This design was run with a modified .lib file in place of the original IHP SG13G2 PDK's. Gate delays, capacitances and power were changed (see the excerpt below), so these are not the results of the original IHP SG13G2. The PDK's .lef, .gds and wire RC files are unchanged.

`src/rtl/speed_block_avg.sv`:
```
// speed_block_avg: multi-channel integrate-and-dump averager for the wind-speed path.
// One sample set per endata strobe is added into NCH accumulators, one channel per
// clock through a single shared adder. After 2^len sets the block is dumped as
// acc >>> len, with a one-clock douten pulse. Strobes that arrive while busy are
// dropped and flagged on smiss.
// Optional build macro: SPEED_BLOCK_AVG_ROUND_EN (round half up instead of
// truncating toward minus infinity at dump time).
module speed_block_avg #(
    parameter int NCH    = 2,
    parameter int DW     = 16,
    parameter int LENMIN = 6,
    parameter int LENMAX = 11
) (
    input  logic              clock,
    input  logic              reset,
    input  logic              endata,
    input  logic [NCH*DW-1:0] din,
    input  logic [3:0]        meanlen,
    output logic [NCH*DW-1:0] dout,
    output logic              douten,
    output logic              busy,
    output logic              smiss
);

    // LENMAX guard bits make a full block of extreme samples (plus the
    // rounding bias) fit without wrapping.
    localparam int AW = DW + LENMAX;
    localparam int KW = (NCH > 1) ? $clog2(NCH) : 1;
    localparam int CW = LENMAX;

    typedef enum logic [1:0] {
        IDLE,
        ACC,
        DUMP
    } state_t;

    // Requested log2 length forced into the supported range.
    function automatic logic [3:0] clamp_len(input logic [3:0] m);
        if (int'(m) < LENMIN) begin
            return 4'(LENMIN);
        end else if (int'(m) > LENMAX) begin
            return 4'(LENMAX);
        end else begin
            return m;
        end
    endfunction

    state_t                 state_reg;
    state_t                 state_next;
    logic [KW-1:0]          k_reg;
    logic [CW-1:0]          count_reg;
    logic [3:0]             len_reg;
    logic signed [DW-1:0]   snap_reg [NCH];
    logic signed [AW-1:0]   acc_reg  [NCH];
    logic signed [DW-1:0]   dout_reg [NCH];
    logic                   douten_reg;
    logic                   smiss_reg;

    logic signed [DW-1:0]   din_ch   [NCH];
    logic signed [DW-1:0]   dump_val [NCH];
    logic signed [AW-1:0]   acc_sel;
    logic signed [DW-1:0]   snap_sel;
    logic signed [AW-1:0]   acc_sum;
    logic [CW-1:0]          count_limit;
    logic                   last_chan;
    logic                   block_done;

    // Per-channel unpacking of the input bus, dump arithmetic and output packing.
    generate
        for (genvar gi = 0; gi < NCH; gi++) begin : g_ch
            logic signed [AW-1:0] biased_w;

            assign din_ch[gi] = din[gi*DW +: DW];

`ifdef SPEED_BLOCK_AVG_ROUND_EN
            // Adding half an LSB of the result before the floor shift gives
            // round-half-up; the guard bits keep this add from wrapping.
            assign biased_w = acc_reg[gi] + (AW'(1) << (len_reg - 4'd1));
`else
            assign biased_w = acc_reg[gi];
`endif

            // Average of DW-bit samples always fits back into DW bits.
            assign dump_val[gi] = DW'(biased_w >>> len_reg);
            assign dout[gi*DW +: DW] = dout_reg[gi];
        end
    endgenerate

    // Shared adder: the channel selected by k is the only one updated this clock.
    always_comb begin
        acc_sel     = acc_reg[k_reg];
        snap_sel    = snap_reg[k_reg];
        acc_sum     = acc_sel + {{LENMAX{snap_sel[DW-1]}}, snap_sel};
        // 2^len - 1 without overflowing CW bits when len == LENMAX.
        count_limit = ~({CW{1'b1}} << len_reg);
        last_chan   = (k_reg == KW'(NCH - 1));
        block_done  = (count_reg == count_limit);
    end

    // Next-state logic.
    always_comb begin
        state_next = state_reg;
        unique case (state_reg)
            IDLE: begin
                if (endata) begin
                    state_next = ACC;
                end
            end
            ACC: begin
                if (last_chan) begin
                    state_next = block_done ? DUMP : IDLE;
                end
            end
            DUMP: begin
                state_next = IDLE;
            end
            default: begin
                state_next = IDLE;
            end
        endcase
    end

    // State register.
    always_ff @(posedge clock) begin
        if (reset) begin
            state_reg <= IDLE;
        end else begin
            state_reg <= state_next;
        end
    end

    // Datapath: snapshot, accumulate, dump, and the one-clock status pulses.
    always_ff @(posedge clock) begin
        if (reset) begin
            k_reg      <= '0;
            count_reg  <= '0;
            len_reg    <= clamp_len(meanlen);
            douten_reg <= 1'b0;
            smiss_reg  <= 1'b0;
            for (int i = 0; i < NCH; i++) begin
                acc_reg[i]  <= '0;
                snap_reg[i] <= '0;
                dout_reg[i] <= '0;
            end
        end else begin
            douten_reg <= (state_reg == DUMP);
            // Any strobe seen outside IDLE is dropped without touching the block.
            smiss_reg  <= endata && (state_reg != IDLE);
            unique case (state_reg)
                IDLE: begin
                    if (endata) begin
                        for (int i = 0; i < NCH; i++) begin
                            snap_reg[i] <= din_ch[i];
                        end
                        k_reg <= '0;
                    end
                end
                ACC: begin
                    acc_reg[k_reg] <= acc_sum;
                    if (!last_chan) begin
                        k_reg <= k_reg + KW'(1);
                    end else if (!block_done) begin
                        count_reg <= count_reg + CW'(1);
                    end
                end
                DUMP: begin
                    for (int i = 0; i < NCH; i++) begin
                        dout_reg[i] <= dump_val[i];
                        acc_reg[i]  <= '0;
                    end
                    count_reg <= '0;
                    k_reg     <= '0;
                    // A new length only ever applies from a block boundary.
                    len_reg   <= clamp_len(meanlen);
                end
                default: begin
                end
            endcase
        end
    end

    assign douten = douten_reg;
    assign smiss  = smiss_reg;
    assign busy   = (state_reg != IDLE);

endmodule

```
`config.mk`:
```
export PLATFORM = ihp-sg13g2
export DESIGN_NAME = speed_block_avg
export DESIGN_NICKNAME = d
export VERILOG_FILES = /design/src/rtl/speed_block_avg.sv
export SDC_FILE = /design/constraint.sdc
export NUM_CORES = 1
export LEC_CHECK = 0
export BUFFER_PORTS_ARGS = -buffer_cell sg13g2_buf_1
export CAP_MARGIN = 20
export CORE_UTILIZATION = 31
export DETAILED_ROUTE_END_ITERATION = 16
export GPL_TIMING_DRIVEN = 0
export HOLD_SLACK_MARGIN = 0.03
export LIB_FILES = /design/modified/sg13g2_stdcell_typ_1p20V_25C.lib
export SLEW_MARGIN = 20
export SYNTH_ARGS = -nofsm -noshare
export SYNTH_HDL_FRONTEND = slang
export SYNTH_SLANG_ARGS = --single-unit
export TNS_END_PERCENT = 50
```
`constraint.sdc`:
```
create_clock -name clock -period 8.3 [get_ports clock]
set_clock_uncertainty 0.2 [all_clocks]
set_input_delay 1.245 -clock clock [delete_from_list [all_inputs] [get_ports clock]]
set_output_delay 1.245 -clock clock [all_outputs]
set_load 0.1 [all_outputs]
```
`ihp-sg13g2_excerpts/config.mk`:
```
# From ihp-sg13g2/config.mk (excerpt)
# A value set with ?= is a default, which the design's own settings replace.
export DONT_USE_CELLS += \
sg13g2_lgcp_1 \
sg13g2_sighold \
sg13g2_slgcp_1 \
sg13g2_dfrbp_2
export CORE_MARGIN ?= 17.5
export PLACE_DENSITY ?= 0.65
export MIN_ROUTING_LAYER    ?= Metal2
export MAX_ROUTING_LAYER    ?= Metal5
```
`ihp-sg13g2_excerpts/tech.lef`:
```
# From ihp-sg13g2/lef/sg13g2_tech.lef (excerpt)
LAYER Metal2
  TYPE ROUTING ;
  DIRECTION VERTICAL ;
  PITCH 0.48 ;
  WIDTH 0.20 ;
END Metal2
LAYER Metal3
  TYPE ROUTING ;
  DIRECTION HORIZONTAL ;
  PITCH 0.42 ;
  WIDTH 0.20 ;
END Metal3
LAYER Metal4
  TYPE ROUTING ;
  DIRECTION VERTICAL ;
  PITCH 0.48 ;
  WIDTH 0.20 ;
END Metal4
LAYER Metal5
  TYPE ROUTING ;
  DIRECTION HORIZONTAL ;
  PITCH 0.42 ;
  WIDTH 0.20 ;
END Metal5
# From ihp-sg13g2/lef/sg13g2_stdcell.lef (excerpt)
SITE CoreSite
  CLASS CORE ;
  SIZE 0.48 BY 3.78 ;
END CoreSite
```
`ihp-sg13g2_excerpts/setRC.tcl`:
```
# From ihp-sg13g2/setRC.tcl (excerpt)
# Resistance in kohm and capacitance in pF, per um of wire. Final timing uses extracted values instead.
set_layer_rc -layer Metal2 -resistance 2.53519E-03 -capacitance 1.69121E-04
set_layer_rc -layer Metal3 -resistance 1.54329E-03 -capacitance 1.82832E-04
set_layer_rc -layer Metal4 -resistance 6.31424E-04 -capacitance 1.66454E-04
set_layer_rc -layer Metal5 -resistance 6.84051E-04 -capacitance 8.57431E-05
set_wire_rc -signal -resistance 2.07259E-03 -capacitance 1.73072E-04
set_wire_rc -clock -resistance 2.48603E-03 -capacitance 1.44812E-04
```
`ihp-sg13g2_excerpts/modified/cells.lib`:
```
/* modified .lib (not the original values) */
/* Excerpt of the modified library that the flow read. Cells: for some kinds of gate, the type with
   the most instances after synthesis of the first run. Some cells of the worst setup path after
   layout of the first run are included. Some of that path's arcs have their delay table, with only
   the index points near the path's slews and loads. Where several tables fit an arc's edges, the
   slowest sets its delay; tables that set no delay on this path are left out. Further tables are
   examples, with their first few index points only. Other cells, attributes and tables are omitted.
   */
/* /design/modified/sg13g2_stdcell_typ_1p20V_25C.lib (modified) */
library (sg13g2_stdcell_typ_1p20V_25C) {
  delay_model : table_lookup;
  capacitive_load_unit (1,pf);
  leakage_power_unit : "1pW";
  time_unit : "1ns";
  voltage_unit : "1V";
  nom_voltage : 1.2;
  power_lut_template (POWER_7x7ds1) {
    variable_1 : input_transition_time;
    variable_2 : total_output_net_capacitance;
  }
  lu_table_template (TIMING_DELAY_7x7ds1) {
    variable_1 : input_net_transition;
    variable_2 : total_output_net_capacitance;
  }
  power_lut_template (passive_POWER_7x1ds1) {
    variable_1 : input_transition_time;
  }
  cell (sg13g2_a21o_1) {
    area : 12.7008;
    pin (X) {
      direction : "output";
      function : "((A1*A2)+B1)";
      timing () {
        related_pin : "B1";
        timing_sense : positive_unate;
        timing_type : combinational;
        when : "(A1 * !A2)";
        cell_fall (TIMING_DELAY_7x7ds1) {
          index_1 ("0.0186, 0.0966, 0.174, 0.3294, 0.6408");
          index_2 ("0.001, 0.0234");
          values ( \
            "0.107267, 0.184156", \
            "0.145835, 0.223167", \
            "0.173928, 0.253068", \
            "0.215138, 0.29706", \
            "0.272339, 0.361113" \
          );
        }
      }
    }
    pin (A1) {
      direction : "input";
      capacitance : 0.00214689;
    }
    pin (A2) {
      direction : "input";
      capacitance : 0.0022178;
    }
    pin (B1) {
      direction : "input";
      capacitance : 0.00207899;
    }
  }
  cell (sg13g2_a21oi_1) {
    area : 9.072;
    cell_leakage_power : 290.772;
    pin (Y) {
      direction : "output";
      function : "!((A1*A2)+B1)";
    }
    pin (A1) {
      direction : "input";
      capacitance : 0.002381;
    }
    pin (A2) {
      direction : "input";
      capacitance : 0.0024091;
    }
    pin (B1) {
      direction : "input";
      capacitance : 0.00227385;
    }
  }
  cell (sg13g2_and2_1) {
    area : 9.072;
    cell_leakage_power : 361.914;
    pin (X) {
      direction : "output";
      function : "(A*B)";
      timing () {
        related_pin : "A";
        timing_sense : positive_unate;
        timing_type : combinational;
        cell_rise (TIMING_DELAY_7x7ds1) {
          index_1 ("0.0186, 0.0966, 0.174");
          index_2 ("0.001, 0.0234");
          values ( \
            "0.105413, 0.21478", \
            "0.156595, 0.26751", \
            "0.190181, 0.30241" \
          );
        }
      }
    }
    pin (A) {
      direction : "input";
      capacitance : 0.00221203;
    }
    pin (B) {
      direction : "input";
      capacitance : 0.00220642;
    }
  }
  cell (sg13g2_buf_1) {
    area : 7.2576;
    cell_leakage_power : 159.96;
    pin (X) {
      direction : "output";
      function : "A";
      timing () {
        related_pin : "A";
        timing_sense : positive_unate;
        timing_type : combinational;
        cell_fall (TIMING_DELAY_7x7ds1) {
          index_1 ("0.0186, 0.0966");
          index_2 ("0.0648, 0.108, 0.18");
          values ( \
            "0.376316, 0.556754, 0.856985", \
            "0.440907, 0.621368, 0.92424" \
          );
        }
      }
    }
    pin (A) {
      direction : "input";
      capacitance : 0.00205968;
    }
  }
  cell (sg13g2_dfrbpq_1) {
    area : 48.9888;
    cell_leakage_power : 1475.39;
    pin (Q) {
      direction : "output";
      function : "IQ";
      timing () {
        related_pin : "CLK";
        timing_sense : non_unate;
        timing_type : rising_edge;
        cell_fall (TIMING_DELAY_7x7ds1) {
          index_1 ("0.0186, 0.0966, 0.174");
          index_2 ("0.001, 0.0234, 0.039");
          values ( \
            "0.228342, 0.309495, 0.360722", \
            "0.284003, 0.365342, 0.416772", \
            "0.321422, 0.402718, 0.454092" \
          );
        }
      }
    }
    pin (CLK) {
      direction : "input";
      capacitance : 0.0026035;
      internal_power () {
        rise_power (passive_POWER_7x1ds1) {
          index_1 ("0.0186, 0.0966, 0.174");
          values ( \
            "0.0142504, 0.013752, 0.0137861" \
          );
        }
      }
    }
    pin (D) {
      direction : "input";
      capacitance : 0.00133444;
    }
    pin (RESET_B) {
      direction : "input";
      capacitance : 0.00478146;
    }
    ff (IQ,IQN) {
      clear : "RESET_B'";
      clocked_on : "CLK";
      next_state : "D";
    }
  }
  cell (sg13g2_inv_1) {
    area : 5.4432;
    cell_leakage_power : 93.2447;
    pin (Y) {
      direction : "output";
      function : "!(A)";
    }
    pin (A) {
      direction : "input";
      capacitance : 0.00263805;
    }
  }
  cell (sg13g2_inv_8) {
    area : 18.144;
    pin (Y) {
      direction : "output";
      function : "!(A)";
      timing () {
        related_pin : "A";
        timing_sense : negative_unate;
        timing_type : combinational;
        cell_rise (TIMING_DELAY_7x7ds1) {
          index_1 ("0.174, 0.3294, 0.6408");
          index_2 ("0.001, 0.1872");
          values ( \
            "0.0475843, 0.208862", \
            "0.0573681, 0.276134", \
            "0.06801, 0.373659" \
          );
        }
      }
    }
    pin (A) {
      direction : "input";
      capacitance : 0.0206546;
    }
  }
  cell (sg13g2_mux2_1) {
    area : 18.144;
    cell_leakage_power : 327.631;
    pin (X) {
      direction : "output";
      function : "(!S*A0)+(S*A1)";
      timing () {
        related_pin : "S";
        timing_sense : negative_unate;
        timing_type : combinational;
        when : "(A0 * !A1)";
        cell_rise (TIMING_DELAY_7x7ds1) {
          index_1 ("0.0186, 0.0966");
          index_2 ("0.001, 0.0234");
          values ( \
            "0.172187, 0.275358", \
            "0.221806, 0.325131" \
          );
        }
      }
      internal_power () {
        related_pin : "S";
        rise_power (POWER_7x7ds1) {
          index_1 ("0.0186, 0.0966");
          index_2 ("0.001, 0.0234");
          values ( \
            "0.00998445, 0.0104031", \
            "0.00988397, 0.0102814" \
          );
        }
      }
    }
    pin (A0) {
      direction : "input";
      capacitance : 0.00208541;
    }
    pin (A1) {
      direction : "input";
      capacitance : 0.00216346;
    }
    pin (S) {
      direction : "input";
      capacitance : 0.00378773;
    }
  }
  cell (sg13g2_nand2_1) {
    area : 7.2576;
    cell_leakage_power : 119.431;
    pin (Y) {
      direction : "output";
      function : "!(A*B)";
    }
    pin (A) {
      direction : "input";
      capacitance : 0.00291479;
    }
    pin (B) {
      direction : "input";
      capacitance : 0.0030079;
    }
  }
  cell (sg13g2_nand3_1) {
    area : 9.072;
    pin (Y) {
      direction : "output";
      function : "!(A*B*C)";
      timing () {
        related_pin : "C";
        timing_sense : negative_unate;
        timing_type : combinational;
        cell_fall (TIMING_DELAY_7x7ds1) {
          index_1 ("0.0186, 0.0966, 0.174");
          index_2 ("0.001, 0.0234");
          values ( \
            "0.0960138, 0.323422", \
            "0.13926, 0.375922", \
            "0.167814, 0.420307" \
          );
        }
      }
    }
    pin (A) {
      direction : "input";
      capacitance : 0.00290857;
    }
    pin (B) {
      direction : "input";
      capacitance : 0.00303958;
    }
    pin (C) {
      direction : "input";
      capacitance : 0.00300896;
    }
  }
  cell (sg13g2_nor2_1) {
    area : 7.2576;
    cell_leakage_power : 189.895;
    pin (Y) {
      direction : "output";
      function : "!(A+B)";
    }
    pin (A) {
      direction : "input";
      capacitance : 0.00261498;
    }
    pin (B) {
      direction : "input";
      capacitance : 0.00251039;
    }
  }
  cell (sg13g2_nor3_1) {
    area : 9.072;
    pin (Y) {
      direction : "output";
      function : "!(A+B+C)";
      timing () {
        related_pin : "A";
        timing_sense : negative_unate;
        timing_type : combinational;
        cell_fall (TIMING_DELAY_7x7ds1) {
          index_1 ("0.3294, 0.6408");
          index_2 ("0.001, 0.0234");
          values ( \
            "0.145009, 0.305536", \
            "0.193018, 0.418681" \
          );
        }
      }
    }
    pin (A) {
      direction : "input";
      capacitance : 0.00258944;
    }
    pin (B) {
      direction : "input";
      capacitance : 0.00259914;
    }
    pin (C) {
      direction : "input";
      capacitance : 0.00249293;
    }
  }
  cell (sg13g2_o21ai_1) {
    area : 9.072;
    cell_leakage_power : 267.21;
    pin (Y) {
      direction : "output";
      function : "!((A1+A2)*B1)";
      timing () {
        related_pin : "A1";
        timing_sense : negative_unate;
        timing_type : combinational;
        cell_fall (TIMING_DELAY_7x7ds1) {
          index_1 ("0.174, 0.3294");
          index_2 ("0.001, 0.0234");
          values ( \
            "0.131234, 0.301195", \
            "0.162746, 0.371642" \
          );
        }
      }
      internal_power () {
        related_pin : "B1";
        rise_power (POWER_7x7ds1) {
          index_1 ("0.0186, 0.0966, 0.174");
          index_2 ("0.001, 0.0234");
          values ( \
            "0.00146722, 0.00191215", \
            "0.00133435, 0.00170767", \
            "0.00146281, 0.00158234" \
          );
        }
      }
    }
    pin (A1) {
      direction : "input";
      capacitance : 0.00316926;
    }
    pin (A2) {
      direction : "input";
      capacitance : 0.00314016;
    }
    pin (B1) {
      direction : "input";
      capacitance : 0.00301705;
    }
  }
  cell (sg13g2_or2_1) {
    area : 9.072;
    cell_leakage_power : 229.79;
    pin (X) {
      direction : "output";
      function : "(A+B)";
      timing () {
        related_pin : "A";
        timing_sense : positive_unate;
        timing_type : combinational;
        cell_rise (TIMING_DELAY_7x7ds1) {
          index_1 ("0.0186, 0.0966, 0.174");
          index_2 ("0.001, 0.0234, 0.039");
          values ( \
            "0.116679, 0.253246, 0.343152", \
            "0.193608, 0.331258, 0.421274", \
            "0.243219, 0.382668, 0.4726" \
          );
        }
      }
    }
    pin (A) {
      direction : "input";
      capacitance : 0.00192563;
    }
    pin (B) {
      direction : "input";
      capacitance : 0.00179175;
    }
  }
  cell (sg13g2_tiehi) {
    area : 7.2576;
    cell_leakage_power : 143.423;
    pin (L_HI) {
      direction : "output";
      function : "1";
    }
  }
  cell (sg13g2_xnor2_1) {
    area : 14.5152;
    cell_leakage_power : 395.377;
    pin (Y) {
      direction : "output";
      function : "!(A^B)";
    }
    pin (A) {
      direction : "input";
      capacitance : 0.00421634;
    }
    pin (B) {
      direction : "input";
      capacitance : 0.00381623;
    }
  }
  cell (sg13g2_xor2_1) {
    area : 14.5152;
    pin (X) {
      direction : "output";
      function : "(A^B)";
      timing () {
        related_pin : "B";
        timing_sense : positive_unate;
        timing_type : combinational;
        when : "!A";
        cell_rise (TIMING_DELAY_7x7ds1) {
          index_1 ("0.0186, 0.0966");
          index_2 ("0.001, 0.0234");
          values ( \
            "0.122768, 0.333489", \
            "0.174129, 0.388411" \
          );
        }
      }
    }
    pin (A) {
      direction : "input";
      capacitance : 0.00430895;
    }
    pin (B) {
      direction : "input";
      capacitance : 0.00385171;
    }
  }
}
```
Results with the modified .lib:
== Word level (Yosys, flattened, before mapping) ==
Memories as Yosys holds them, arrays and structs flattened. A register that Yosys moved wholly into a read port is not among the register bits.
Index checks and enable logic that the tools add are counted.

* Input port bits: 39
* Output and inout port bits: 35
* Memory bits (writable): 118
* Logic and storage cells: 79
* Bits in registers: 20
* Memories kept: 3

* Eq/ne operators: 6
* Add/sub/neg operators: 3
* Reduce and logical (&&, ||, !) cells: 10
* Magnitude comparators: 2
* Shifts and indexed selects: 3
* Bitwise gates (word level): 7
* Muxes and demuxes: 39

{| class="wikitable"
|+ Memories
! memory !! words !! bits a word !! rd ports !! clocked after Yosys merged registers in !! write ports !! RTL line !! source
|-
| acc_reg || 2 || 27 || 3 || 1 || 2 || 54 || <nowiki>logic signed [AW-1:0] acc_reg [NCH];</nowiki>
|-
| dout_reg || 2 || 16 || 2 || 0 || 2 || 55 || <nowiki>logic signed [DW-1:0] dout_reg [NCH];</nowiki>
|-
| snap_reg || 2 || 16 || 1 || 1 || 2 || 53 || <nowiki>logic signed [DW-1:0] snap_reg [NCH];</nowiki>
|}

{| class="wikitable"
|+ Operators with widths
! kind !! number
|-
| $mux W27 || 3
|-
| $mux W16 || 4
|-
| $sshr A27 B4 Y16 || 2
|-
| $add A27 B27 Y27 || 1
|-
| $reduce_or A27 Y1 || 1
|-
| $mux W11 || 2
|-
| $pmux W11 S2 || 1
|-
| $mux W1 || 20
|-
| $mux W4 || 4
|-
| $add A11 B1 Y11 const B || 1
|-
| $eq A11 B11 Y1 || 1
|-
| $not A11 Y11 || 1
|-
| $shl A11 B4 Y11 const A || 1
|-
| $mux W2 || 3
|-
| $ne A2 B2 Y1 const B || 3
|-
| $or A1 B1 Y1 || 6
|-
| $reduce_bool A2 Y1 || 3
|-
| $gt A4 B4 Y1 const B || 1
|-
| $lt A4 B3 Y1 const B || 1
|-
| $pmux W2 S2 || 1
|-
| $reduce_and A2 Y1 || 2
|-
| $pmux W1 S3 || 1
|-
| $reduce_and A3 Y1 || 1
|-
| $reduce_bool A3 Y1 || 1
|-
| 5 further kinds || 5
|}

== Logic depth before layout (Yosys ltp) ==
Gate-level depths: netlist of the first run.

* Word-level depth: 6
* Mapped depth: 14
* Depth with buffers taken out: 9

== Worst setup path before layout of the first run ==
No wires, ideal clock.

* Path type: input -> register
* From: input reset
* To: memory acc_reg[0][14] in the netlist's numbering
* Data arrival time: 2.829 ns
* Stages: 8
* Setup time: 0.210 ns
* Path slack: 5.061 ns
* Buffers on the path: 4
* Cell sequence: buf_1 > nand2b_1 > buf_1 > nor2_1 > buf_2 > buf_1 > nand2_1 > o21ai_1

{| class="wikitable"
|+ RTL lines
! item !! RTL line !! source
|-
| start: declaration || 15 || <nowiki>input logic reset,</nowiki>
|-
| end: declaration || 54 ||
|}

== The excerpt's cells in the synthesized netlist of the first run ==
{| class="wikitable"
|+ Instances and area
! library cell !! number !! area of all instances (sq um)
|-
| nand2_1 || 145 || 1052.4
|-
| dfrbpq_1 || 139 || 6809.4
|-
| o21ai_1 || 131 || 1188.4
|-
| mux2_1 || 129 || 2340.6
|-
| buf_1 || 98 || 711.2
|-
| nor2_1 || 77 || 558.8
|-
| a21oi_1 || 68 || 616.9
|-
| inv_1 || 45 || 244.9
|-
| xnor2_1 || 43 || 624.2
|-
| nand3_1 || 40 || 362.9
|-
| nor3_1 || 38 || 344.7
|-
| a21o_1 || 23 || 292.1
|-
| xor2_1 || 18 || 261.3
|-
| and2_1 || 15 || 136.1
|-
| or2_1 || 13 || 117.9
|-
| inv_8 || 1 || 18.1
|-
| tiehi || 1 || 7.3
|-
| types not in the excerpt (21) || 236 || 3188.2
|-
| total || 1260 || 18875.5
|}

== Slew, load and delay along the final worst setup path of the first run ==
Loads are pin plus wire capacitance. Wire resistance can move a delay away from a plain table lookup.

* Path type: register -> register
* Clock arrival at the launching flip-flop: 0.7616 ns

{| class="wikitable"
|+ Arc by arc
! library cell !! pins !! transitions !! input wire delay (ns) !! input transition (ns) !! load (pF) !! cell delay (ns) !! arrival at the output (ns)
|-
| dfrbpq_1 || CLK to Q || rise to fall || 0.0000 || 0.0517 || 0.0164 || 0.3077 || 1.0693
|-
| buf_16 || A to X || fall to fall || 0.0002 || 0.0863 || 0.0572 || 0.1978 || 1.2673
|-
| buf_16 || A to X || fall to fall || 0.0013 || 0.0529 || 0.0173 || 0.1547 || 1.4233
|-
| buf_1 || A to X || fall to fall || 0.0002 || 0.0384 || 0.0971 || 0.5264 || 1.9499
|-
| inv_8 || A to Y || fall to rise || 0.0012 || 0.5680 || 0.0131 || 0.0841 || 2.0351
|-
| buf_1 || A to X || rise to rise || 0.0001 || 0.0974 || 0.0607 || 0.4752 || 2.5104
|-
| buf_4 || A to X || rise to rise || 0.0030 || 0.4725 || 0.0242 || 0.4469 || 2.9603
|-
| buf_1 || A to X || rise to rise || 0.0001 || 0.1101 || 0.0409 || 0.3791 || 3.3396
|-
| buf_4 || A to X || rise to rise || 0.0009 || 0.3229 || 0.0156 || 0.3712 || 3.7117
|-
| buf_1 || A to X || rise to rise || 0.0001 || 0.0868 || 0.0535 || 0.4300 || 4.1419
|-
| nor3_1 || A to Y || rise to fall || 0.0014 || 0.4180 || 0.0035 || 0.1786 || 4.3219
|-
| a21o_1 || B1 to X || fall to fall || 0.0000 || 0.1289 || 0.0120 || 0.1958 || 4.5178
|-
| o21ai_1 || A1 to Y || fall to rise || 0.0002 || 0.0682 || 0.0065 || 0.1811 || 4.6991
|-
| nand3_1 || C to Y || rise to fall || 0.0001 || 0.1668 || 0.0105 || 0.2714 || 4.9706
|-
| a21o_1 || B1 to X || fall to fall || 0.0001 || 0.1935 || 0.0090 || 0.2076 || 5.1783
|-
| buf_8 || A to X || fall to fall || 0.0001 || 0.0558 || 0.0512 || 0.1848 || 5.3631
|-
| mux2_1 || S to X || fall to rise || 0.0013 || 0.0647 || 0.0046 || 0.2179 || 5.5823
|-
| xor2_1 || B to X || rise to rise || 0.0000 || 0.0584 || 0.0110 || 0.2438 || 5.8262
|-
| o21ai_1 || A1 to Y || rise to fall || 0.0001 || 0.1955 || 0.0036 || 0.1557 || 5.9820
|}

* Data arrival time: 5.9820 ns
* Required time: 8.6604 ns
* Path slack: 2.6783 ns

Results with the modified .lib:
==> results.tsv, run 1 <==
metric	value	unit
mapped cell area	18900	um2
worst min path class	reg2reg	
failing checks	fanout limit	
Tot GR Track Use	0.0749	
initial antenna violation count	0	
I/O Buffers	72	
Avg Cell Area, Syn	15.0	um2
dpl cell area	20900	um2
largest family of logic cells by synthesized area	simple AND/OR/NAND/NOR gates	
Final Hold Viols	0	
critical path peak fanout	8	
Slew headroom	0.673	
Final Setup Violations	0	
outcome	finished with violations	
first-iteration detailed-routing DRC count	629	
final wirelength	45200	um
max-slew violations	0	
n_taps	0	
post-route ant nets	0	
crit path launch type	flip-flop	
largest area contributor in the netlist	dfrbpq_1	
Ant. Diodes	0	
Post-route DRC	0	
Max-Cap Viols	0	
WL per Instance	28.2	um
vias in the first global route	9994	
Post-CTS Setup Bufs	0	
power density cells	97.3	nW/um2
CP Capture Type	flip-flop	
Skew-Pair Late Insertion Delay	770	ps
most area-consuming cells after synthesis	dfrbpq_1 36%, mux2_1 12%, o21ai_1 6.3%, nand2_1 5.6%, buf_1 3.8%	
Rows	64	
Sink Count	139	
CTS Buf Count	49	
Reg clk slew, reported paths	50	ps
FF-to-FF setup slack	2680	ps
Die ar.	79400	um2
Synth Register Bits	139	
Worst Path Class, Setup	reg2reg	
area growth from synthesis to layout	19.2	%
total I/O pin count	74	
drt first pass iters	5	
Yosys cell types	38	
Critical Path Slowest Stage Cell	buf_1	
dominant synthesized flop cell	dfrbpq_1	
Max Clk Rate	0.178	GHz
setup TNS	0	ps
most used cell, CP	buf_1	
VDD IR max	1.59	mV
via count	9808	
sequential area share after synthesis	0.361	
Least-Margin Pin Slew	820	ps
multiplexer share of the synthesized area	0.158	
max-fanout violation count	1	
Worst EP arrival	5980	ps
Critical Path, Cell by Cell	buf_16 -> buf_16 -> buf_1 -> inv_8 -> buf_1 -> buf_4 -> buf_1 -> buf_4 -> buf_1 -> nor3_1 -> a21o_1 -> o21ai_1 -> nand3_1 -> a21o_1 -> buf_8 -> mux2_1 -> xor2_1 -> o21ai_1	
CTS tree	built	
Congestion Overflow GR	0	
Vias/cell	6.11	
RSZ-0062 raised after global routing	no	
chip width	282	um
top-area cell type share of the netlist area	0.361	
proportion of layout cells with a drive suffix above 1	0.0629	
crit-path max cell delay	530	ps
period utilization	0.677	
largest net degree at the start of global routing	17	
Nets	1635	
Hold WS	252	ps
Core ar.	59600	um2
hpwl dp	36400	um
post-synthesis xor/xnor area fraction	0.0469	
simple-gate portion of the synthesized area	0.210	
Crit path required time	8660	ps
hold_buf cts	0	
fin area	22500	um2
CTS Buffer Depth	3	
yosys warns	1	
max FFs per register	54	
number of fillers in the final layout	3803	
global-route wire length before repair	69700	um
area fraction in compound gates after synthesis	0.143	
fin util	0.378	
Final Wtd Congestion	0.500	
die height	282	um
Clock H-tree levels	5	
Post-CTS Resized	0	
reported leakage power	5840	nW
post-synthesis cell count	1260	
Initial Utilization	0.317	
Final Critical Period	5620	ps
Root Buffer	buf_8	
Tot Pwr	2.19	mW
-- area by class of cell --
type                    count  area (um2)  share of cell area
repair buffers            147        1070              0.0474
tie cells                 139        1010              0.0448
plain buffers             138        1250              0.0557
clock buffers              49        1500              0.0668
multi-input cells         936       10500               0.468
clock inverters            11        59.9             0.00266
flip-flops and latches    139        6810               0.303
inverters                  46         263              0.0117
-- cell families after synthesis --
group	Yosys count
other	1
xor gates and xnor gates	61
muxes	146
buffers and inverters	184
AOI/OAI and AO/OA	274
DFF	139
and+or+nand+nor	455
-- per-layer routing --
layer,global-route usage,wire length (um),vias to the layer above
Metal5,0,42,-
Metal4,0.00173,2020,8
Metal3,0.133,22200,286
Metal2,0.168,20900,4503
Metal1,-,-,5011
-- metrics by stage --
step           worst slack, ps  std cells
2_1_floorplan             5060       1398
3_3_place_gp              4360       1470
3_5_place_dp              2800       1545
4_1_cts                   2750       1605
5_1_grt                   2260       1605
6_report                  2680       1605
-- synth_stat cells, types with 10 or more instances --
cell type / number
nand3b_1: 12
buf_1: 98
dfrbpq_1: 139
nand2b_1: 41
nand4_1: 15
nor2_1: 77
nand2_1: 145
nor2b_1: 22
a21o_1: 23
inv_1: 45
a22oi_1: 40
and2_1: 15
a221oi_1: 10
mux4_1: 17
o21ai_1: 131
or2_1: 13
a21oi_1: 68
nand3_1: 40
xor2_1: 18
xnor2_1: 43
mux2_1: 129
buf_2: 25
nor3_1: 38
-- path summary, 6_finish.rpt --
| check | end | depth (start not counted) | start |
|---|---|---|---|
| worst max-delay path | acc_reg[1][17] | 18 | flip-flop |
| worst min-delay path | dout_reg[0][9] | 2 | dout_reg[0][9] |
| worst max register to register | acc_reg[1][17] | 18 | flip-flop |
| worst min register to register | dout_reg[0][9] | 2 | dout_reg[0][9] |
-- cells in the final DEF (no fill, tap or decap), types with 5 or more instances in the layout --
cell type | synthesis | routed
and2_1 | 15 | 15
and3_1 | 8 | 8
nand3b_1 | 12 | 12
nand2b_1 | 41 | 41
tiehi | 1 | 139
nor3_1 | 38 | 38
buf_8 | 4 | 37
nand4_1 | 15 | 15
mux2_1 | 129 | 129
or3_1 | 9 | 9
a22oi_1 | 40 | 40
buf_4 | 9 | 9
nand3_1 | 40 | 40
or2_1 | 13 | 13
buf_16 | 2 | 18
nand2_1 | 145 | 145
a221oi_1 | 10 | 10
mux4_1 | 17 | 17
nor4_1 | 5 | 5
nor2b_1 | 22 | 22
xor2_1 | 18 | 18
inv_1 | 45 | 56
a21oi_1 | 68 | 68
buf_1 | 98 | 245
a21o_1 | 23 | 23
xnor2_1 | 43 | 43
dfrbpq_1 | 139 | 139
o21ai_1 | 131 | 131
buf_2 | 25 | 25
nor2_1 | 77 | 77
-- worst max-delay path: cells and delay by family, from the launching register on --
family	cells	cell delay, ps
AOI/OAI and AO/OA	4	750
muxes	1	220
buffers and inverters	10	3250
xor gates and xnor gates	1	240
DFF	1	310
and+or+nand+nor	2	450
-- report_power, final --
part	total (mW)	internal, mW	switching [mW]
combinational	0.269	0.124	0.144
sequential	1.22	1.20	0.0143
clock	0.703	0.454	0.244
total	2.19	1.78	0.403
Note: power is estimated with default switching activity, not from simulation.
==> run 2: changes to the inputs <==
--- a/config.mk
+++ b/config.mk
@@ -5,6 +5,7 @@
 export SDC_FILE = /design/constraint.sdc
 export NUM_CORES = 1
 export LEC_CHECK = 0
+export ABC_AREA = 1
 export BUFFER_PORTS_ARGS = -buffer_cell sg13g2_buf_1
 export CAP_MARGIN = 20
 export CORE_UTILIZATION = 31
==> constraint.sdc (replaced) <==
create_clock -name clock -period 5.07 [get_ports clock]
set_clock_uncertainty 0.2 [all_clocks]
set_input_delay 0.7605 -clock clock [delete_from_list [all_inputs] [get_ports clock]]
set_output_delay 0.7605 -clock clock [all_outputs]
set_load 0.1 [all_outputs]
Results with the modified .lib:
==> run 2 against run 1 <==
The flow still finishes with violations (fanout limit); combinational power is 46% higher; final cell count increased by 4.5%; global-route usage down 0.20 points; hold slack worse by 170 ps; core utilization up 1.0 points; count of clock-buffer cells in the layout unchanged; total power increased by 61%; setup slack lost 2400 ps; critical path type unchanged; routed wire length fell by 11%; largest cell class unchanged; critical endpoint is now acc_reg[1][25]; die area is 9.0% lower.
==> results.tsv, run 2 <==
metric	value	unit	change
outcome	finished with violations		unchanged
failing checks	fanout limit		unchanged
most area-consuming cells after synthesis	dfrbpq_1 40%, a21oi_1 11%, nor2_1 9.0%, inv_1 7.9%, a22oi_1 6.0%		was dfrbpq_1 36%, mux2_1 12%, o21ai_1 6.3%, nand2_1 5.6%, buf_1 3.8%
die height	269	um	was 282 um
Initial Utilization	0.315		was 0.317
Gate power share	0.112		was 0.123
Congestion Overflow GR	0		unchanged
Clock H-tree levels	5		unchanged
area growth from synthesis to layout	23.3	%	was 19.2%
top sig layer	Metal5		unchanged
Least-Margin Pin Slew	848	ps	was 820 ps
post-synthesis cell count	1320		was 1260
crit path launch type	flip-flop		unchanged
critical path peak fanout	8		unchanged
Hold WS	87.1	ps	was 252 ps
Core ar.	53800	um2	was 59600 um2
clock network fraction of total power	0.324		was 0.321
Avg Cell Area, Syn	12.8	um2	was 15.0 um2
Flop pwr share	0.564		was 0.556
hpwl dp	32600	um	was 36400 um
first-iteration detailed-routing DRC count	530		was 629
Nets	1707		was 1635
Final Wtd Congestion	0.519		was 0.500
WL per Instance	24.1	um	was 28.2 um
crit-path max cell delay	340	ps	was 530 ps
net switching power	0.660	mW	was 0.403 mW
Tot GR Track Use	0.0729		was 0.0749
Switching Fraction	0.187		was 0.184
max FFs per register	54		unchanged
global-route wire length before repair	62000	um	was 69700 um
Post-route DRC	0		unchanged
Yosys cell types	33		was 38
CTS tree	built		unchanged
Root Buffer	buf_8		unchanged
CTS Buffer Depth	3		unchanged
VDD IR max	2.31	mV	was 1.59 mV
CTS Buf Count	49		unchanged
commonest non-fill, non-tap cell in the layout	inv_1		was buf_1
power density cells	169	nW/um2	was 97.3 nW/um2
reported leakage power	5170	nW	was 5840 nW
Synth Register Bits	139		unchanged
mapped cell area	16900	um2	was 18900 um2
Ant. Diodes	0		unchanged
Placed Cells	1601		was 1545
most common cell in the netlist	inv_1		was nand2_1
fin util	0.388		was 0.378
Critical Path Slowest Stage Cell	xor2_1		was buf_1
most frequent cells in the layout	258 x inv_1, 209 x nor2_1, 198 x buf_1		was 245 x buf_1, 145 x nand2_1, 139 x dfrbpq_1, 139 x tiehi, 131 x o21ai_1
DRT Metal2 WL	20300	um	was 20900 um
DR WL Metal3	18500	um	was 22200 um
final wirelength	40400	um	was 45200 um
vias in the first global route	9484		was 9994
Bufs and invs on worst path	17		was 10
setup TNS	0	ps	unchanged
Slew headroom	0.662		was 0.673
Final Setup Violations	0		unchanged
Sink Count	139		unchanged
total I/O pin count	74		unchanged
drt first pass iters	5		unchanged
sequential area share after synthesis	0.402		was 0.361
post-route ant nets	0		unchanged
dominant synthesized flop cell	dfrbpq_1		unchanged
Top Family by Delay on Critical Path	buffers and inverters		unchanged
most used cell, CP	buf_8		was buf_1
largest net degree at the start of global routing	17		unchanged
Final Critical Period	4780	ps	was 5620 ps
Worst Path Class, Setup	reg2reg		unchanged
initial antenna violation count	0		unchanged
n_taps	0		unchanged
proportion of layout cells with a drive suffix above 1	0.0847		was 0.0629
I/O Buffers	72		unchanged
Post-synth top cells	247 x inv_1, 210 x nor2_1, 199 x a21oi_1		was 145 x nand2_1, 139 x dfrbpq_1, 131 x o21ai_1
Worst EP arrival	5170	ps	was 5980 ps
largest area contributor in the netlist	dfrbpq_1		unchanged
Vias/cell	5.66		was 6.11
Skew-Pair Late Insertion Delay	770	ps	about the same
top-area cell type share of the netlist area	0.402		was 0.361
period utilization	0.943		was 0.677
via count	9492		was 9808
max-slew violations	0		unchanged
Crit path required time	5460	ps	was 8660 ps
yosys warns	1		unchanged
worst min path class	in2reg		was reg2reg
Rows	61		was 64
Max Clk Rate	0.209	GHz	was 0.178 GHz
internal power	2.86	mW	was 1.78 mW
DR WL Metal4	1590	um	was 2020 um
Non-Filler Instances	1677		was 1605
max-fanout violation count	1		unchanged
chip width	269	um	was 282 um
CP Capture Type	flip-flop		unchanged
Max-Cap Viols	0		unchanged
Final Hold Viols	0		unchanged
Reg clk slew, reported paths	50	ps	about the same
Die ar.	72200	um2	was 79400 um2
[run 2: cell types whose count changed after synthesis, moves of 20 or more]
cell      before  now
inv_1         45  247
nor2_1        77  210
a21oi_1       68  199
mux2_1       129    8
o21ai_1      131   35
a22oi_1       40   93
buf_1         98   57
nand3_1       40    1
nand2_1      145  110
nand2b_1      41    6
nor2b_1       22   52
a21oi_2        2   30
a21o_1        23    3
[run 2: power by group through the flow]
stage,clock (mW),sequential [mW],combinational (mW)
floorplan,0,2.01,0.256
global placement,0,2.02,0.345
detailed placement,0,2.02,0.369
CTS,1.15,1.99,0.382
global route,1.21,1.99,0.439
finish,1.14,1.99,0.394
[run 2: what timing repair did]
| action | CTS | global route |
|---|---|---|
| pin swaps | 2 | 4 |
| setup buffers | 3 | 5 |
| endpoints found under the setup margin | 32 | 8 |
| hold buffers | 8 | 0 |
| endpoints found under the hold margin | 8 | 0 |
| gates resized for setup | 23 | 9 |
[run 2: kinds of logic after synthesis]
group	after synthesis	share of synthesized area
other	1	0.000429
AND/OR/NAND/NOR	442	0.207
XOR/XNOR	39	0.0334
flip-flops	139	0.402
buffers and inverters	325	0.130
AO/OA/AOI/OAI	366	0.218
multiplexers	8	0.00857
[run 2: path summary, 6_finish.rpt]
| check | start | depth (start not counted) | endpoint | slack [ps] |
|---|---|---|---|---|
| max | flip-flop | 27 | acc_reg[1][25] | 290 |
| min | din[28] | 3 | snap_reg[1][12] | 90 |
| max reg2reg | flip-flop | 27 | acc_reg[1][25] | 290 |
| min reg2reg | dout_reg[0][1] | 2 | dout_reg[0][1] | 260 |
[run 2: cell type report]
cell class | instances | area, um2
repair buffers | 159 | 1370
clock inverters | 11 | 59.9
inverters | 251 | 1380
tie cells | 139 | 1010
fillers | 3541 | 32900
clock buffers | 49 | 1500
flip-flops and latches | 139 | 6810
plain buffers | 74 | 827
multi-input cells | 855 | 7930
[run 2: worst min-delay path, stage by stage]
cell and delay [ps]:
buf_1 100, nand2_1 80, o21ai_1 70
[run 2: through the flow]
stage	instance area, um2	power [mW]	setup slack [ps]
6_report	20900	3.52	289
3_3_place_gp	18500	2.36	1540
4_1_cts	20800	3.52	16.8
2_1_floorplan	17900	2.27	1870
3_5_place_dp	19000	2.39	-2650
5_1_grt	20900	3.63	-28.4
[run 2: metal layers]
metal	up-vias	GRT usage
Metal1	4911	-
Metal4	10	0.00167
Metal3	249	0.122
Metal5	-	0
Metal2	4322	0.173
==> run 3: changes to the inputs <==
--- a/config.mk
+++ b/config.mk
@@ -9,6 +9,7 @@
 export BUFFER_PORTS_ARGS = -buffer_cell sg13g2_buf_1
 export CAP_MARGIN = 20
 export CORE_UTILIZATION = 31
+export CTS_BUF_LIST = sg13g2_buf_16
 export DETAILED_ROUTE_END_ITERATION = 16
 export GPL_TIMING_DRIVEN = 0
 export HOLD_SLACK_MARGIN = 0.03
Results with the modified .lib:
==> run 3 against run 2 <==
The flow still finishes with violations (fanout limit); clock power is 38% higher; core utilization rose by 1.1 points; die area unchanged; total power rose by 12%; routed wire length rose by 1.0%; critical endpoint unchanged; largest power group unchanged.
==> results.tsv, run 3 (synthesized netlist as in run 2, its figures left out) <==
metric	value	unit	change
Congestion Overflow GR	0		unchanged
final wirelength	40900	um	was 40400 um
Final Critical Period	4790	ps	was 4780 ps
fin util	0.400		was 0.388
I/O Buffers	72		unchanged
DR WL Metal3	18500	um	about the same
Final Setup Violations	0		unchanged
max-slew violations	0		unchanged
Tot Pwr	3.95	mW	was 3.52 mW
period utilization	0.945		was 0.943
drt first pass iters	5		unchanged
Sink Count	139		unchanged
Vias/cell	5.73		was 5.66
Worst EP arrival	5010	ps	was 5170 ps
Critical Path Slowest Stage Cell	xor2_1		unchanged
commonest non-fill, non-tap cell in the layout	inv_1		unchanged
largest net degree at the start of global routing	17		unchanged
Worst Path Class, Setup	reg2reg		unchanged
crit-path max cell delay	330	ps	was 340 ps
proportion of layout cells with a drive suffix above 1	0.0851		was 0.0847
outcome	finished with violations		unchanged
max-fanout violation count	1		unchanged
n_taps	0		unchanged
Hold WS	247	ps	was 87.1 ps
DRT Metal2 WL	20700	um	was 20300 um
net switching power	0.736	mW	was 0.660 mW
CTS Buf Count	49		unchanged
most used cell, CP	buf_8		unchanged
reported leakage power	5120	nW	was 5170 nW
total I/O pin count	74		unchanged
first-iteration detailed-routing DRC count	580		was 530
die height	269	um	unchanged
CTS tree	built		unchanged
Post-route DRC	0		unchanged
Final Wtd Congestion	0.519		unchanged
DR WL Metal4	1560	um	was 1590 um
initial antenna violation count	0		unchanged
worst min path class	in2reg		unchanged
CP Capture Type	flip-flop		unchanged
Reg clk slew, reported paths	40	ps	was 50 ps
max FFs per register	54		unchanged
top sig layer	Metal5		unchanged
chip width	269	um	unchanged
hold path cells	3		unchanged
VDD IR max	3.39	mV	was 2.31 mV
Tot GR Track Use	0.0733		was 0.0729
Final Hold Viols	0		unchanged
Initial Utilization	0.315		unchanged
vias in the first global route	9491		was 9484
most frequent cells in the layout	258 x inv_1, 209 x nor2_1, 198 x buf_1		unchanged
clock network fraction of total power	0.396		was 0.324
area growth from synthesis to layout	26.9	%	was 23.3%
Gate power share	0.100		was 0.112
post-route ant nets	0		unchanged
Worst R2R Path Depth	27		unchanged
Core ar.	53800	um2	unchanged
Rows	61		unchanged
CTS Buffer Depth	3		unchanged
Switching Fraction	0.186		was 0.187
Root Buffer	buf_16		was buf_8
Nets	1699		was 1707
crit path launch type	flip-flop		unchanged
Ant. Diodes	0		unchanged
Max-Cap Viols	0		unchanged
hpwl dp	32600	um	unchanged
failing checks	fanout limit		unchanged
critical path peak fanout	8		unchanged
Flop pwr share	0.504		was 0.564
Crit path required time	5290	ps	was 5460 ps
WL per Instance	24.5	um	was 24.1 um
Least-Margin Pin Slew	852	ps	was 848 ps
Clock H-tree levels	5		unchanged
Die ar.	72200	um2	unchanged
via count	9556		was 9492
internal power	3.21	mW	was 2.86 mW
global-route wire length before repair	62400	um	was 62000 um
Slew headroom	0.660		was 0.662
Max Clk Rate	0.209	GHz	about the same
Skew-Pair Late Insertion Delay	600	ps	was 770 ps
setup TNS	0	ps	unchanged
hold_buf cts	0		was 8
power density cells	184	nW/um2	was 169 nW/um2
[run 3: cell count changes in the layout (fill, tap and decap cells not counted), sizes merged]
cell | previous run | this run
dlygate4sd3 | 8 | 0
[run 3: power by group through the flow]
| stage | Combinational (mW) | Clock, mW | Sequential [mW] |
|---|---|---|---|
| after floorplan | 0.256 | 0 | 2.01 |
| final | 0.395 | 1.57 | 1.99 |
| after detailed placement | 0.369 | 0 | 2.02 |
| after global placement | 0.345 | 0 | 2.02 |
| after global routing | 0.437 | 1.63 | 2.00 |
| after CTS | 0.379 | 1.57 | 1.99 |
[run 3: cell type report]
cell class | instances | area, um2
Timing Repair Buffer | 151 | 1240
Tie cell | 139 | 1010
Buffer | 74 | 842
Clock inverter | 11 | 59.9
Clock buffer | 49 | 2220
Sequential cell | 139 | 6810
Multi-Input combinational cell | 855 | 7930
Inverter | 251 | 1380
Fill cell | 3469 | 32300
[run 3: timing repair]
item                                    in CTS  in global routing
endpoints found under the setup margin      32                 10
pin swaps                                    2                  5
setup buffers                                2                  6
gates resized for setup                     23                 10
[run 3: final timing paths]
kind | start | to | slack [ps]
max reg2reg | flip-flop | acc_reg[1][25] | 280
min reg2reg | dout_reg[0][22] | dout_reg[0][22] | 250
max | flip-flop | acc_reg[1][25] | 280
min | din[14] | snap_reg[0][14] | 250
[run 3: worst max-delay path: cells and delay by family (launching register included)]
| kind | cells | cell delay (ps) |
|---|---|---|
| AO/OA/AOI/OAI | 5 | 630 |
| AND/OR/NAND/NOR | 4 | 580 |
| buffers and inverters | 17 | 2560 |
| XOR/XNOR | 1 | 330 |
| flip-flops | 1 | 290 |
[run 3: metal layers]
layer   vias up  GRT usage
Metal5        -          0
Metal4        5   0.000357
Metal3      267      0.121
Metal2     4384      0.178
Metal1     4900          -
[run 3: metrics by stage]
stage / instance area, um2 / cells / setup WS [ps]
floorplan: 17900 / 1458 / 1870
global placement: 18500 / 1530 / 1540
detailed placement: 19000 / 1601 / -2650
CTS: 21400 / 1663 / 15.5
global route: 21500 / 1669 / -31.5
finish: 21500 / 1669 / 281
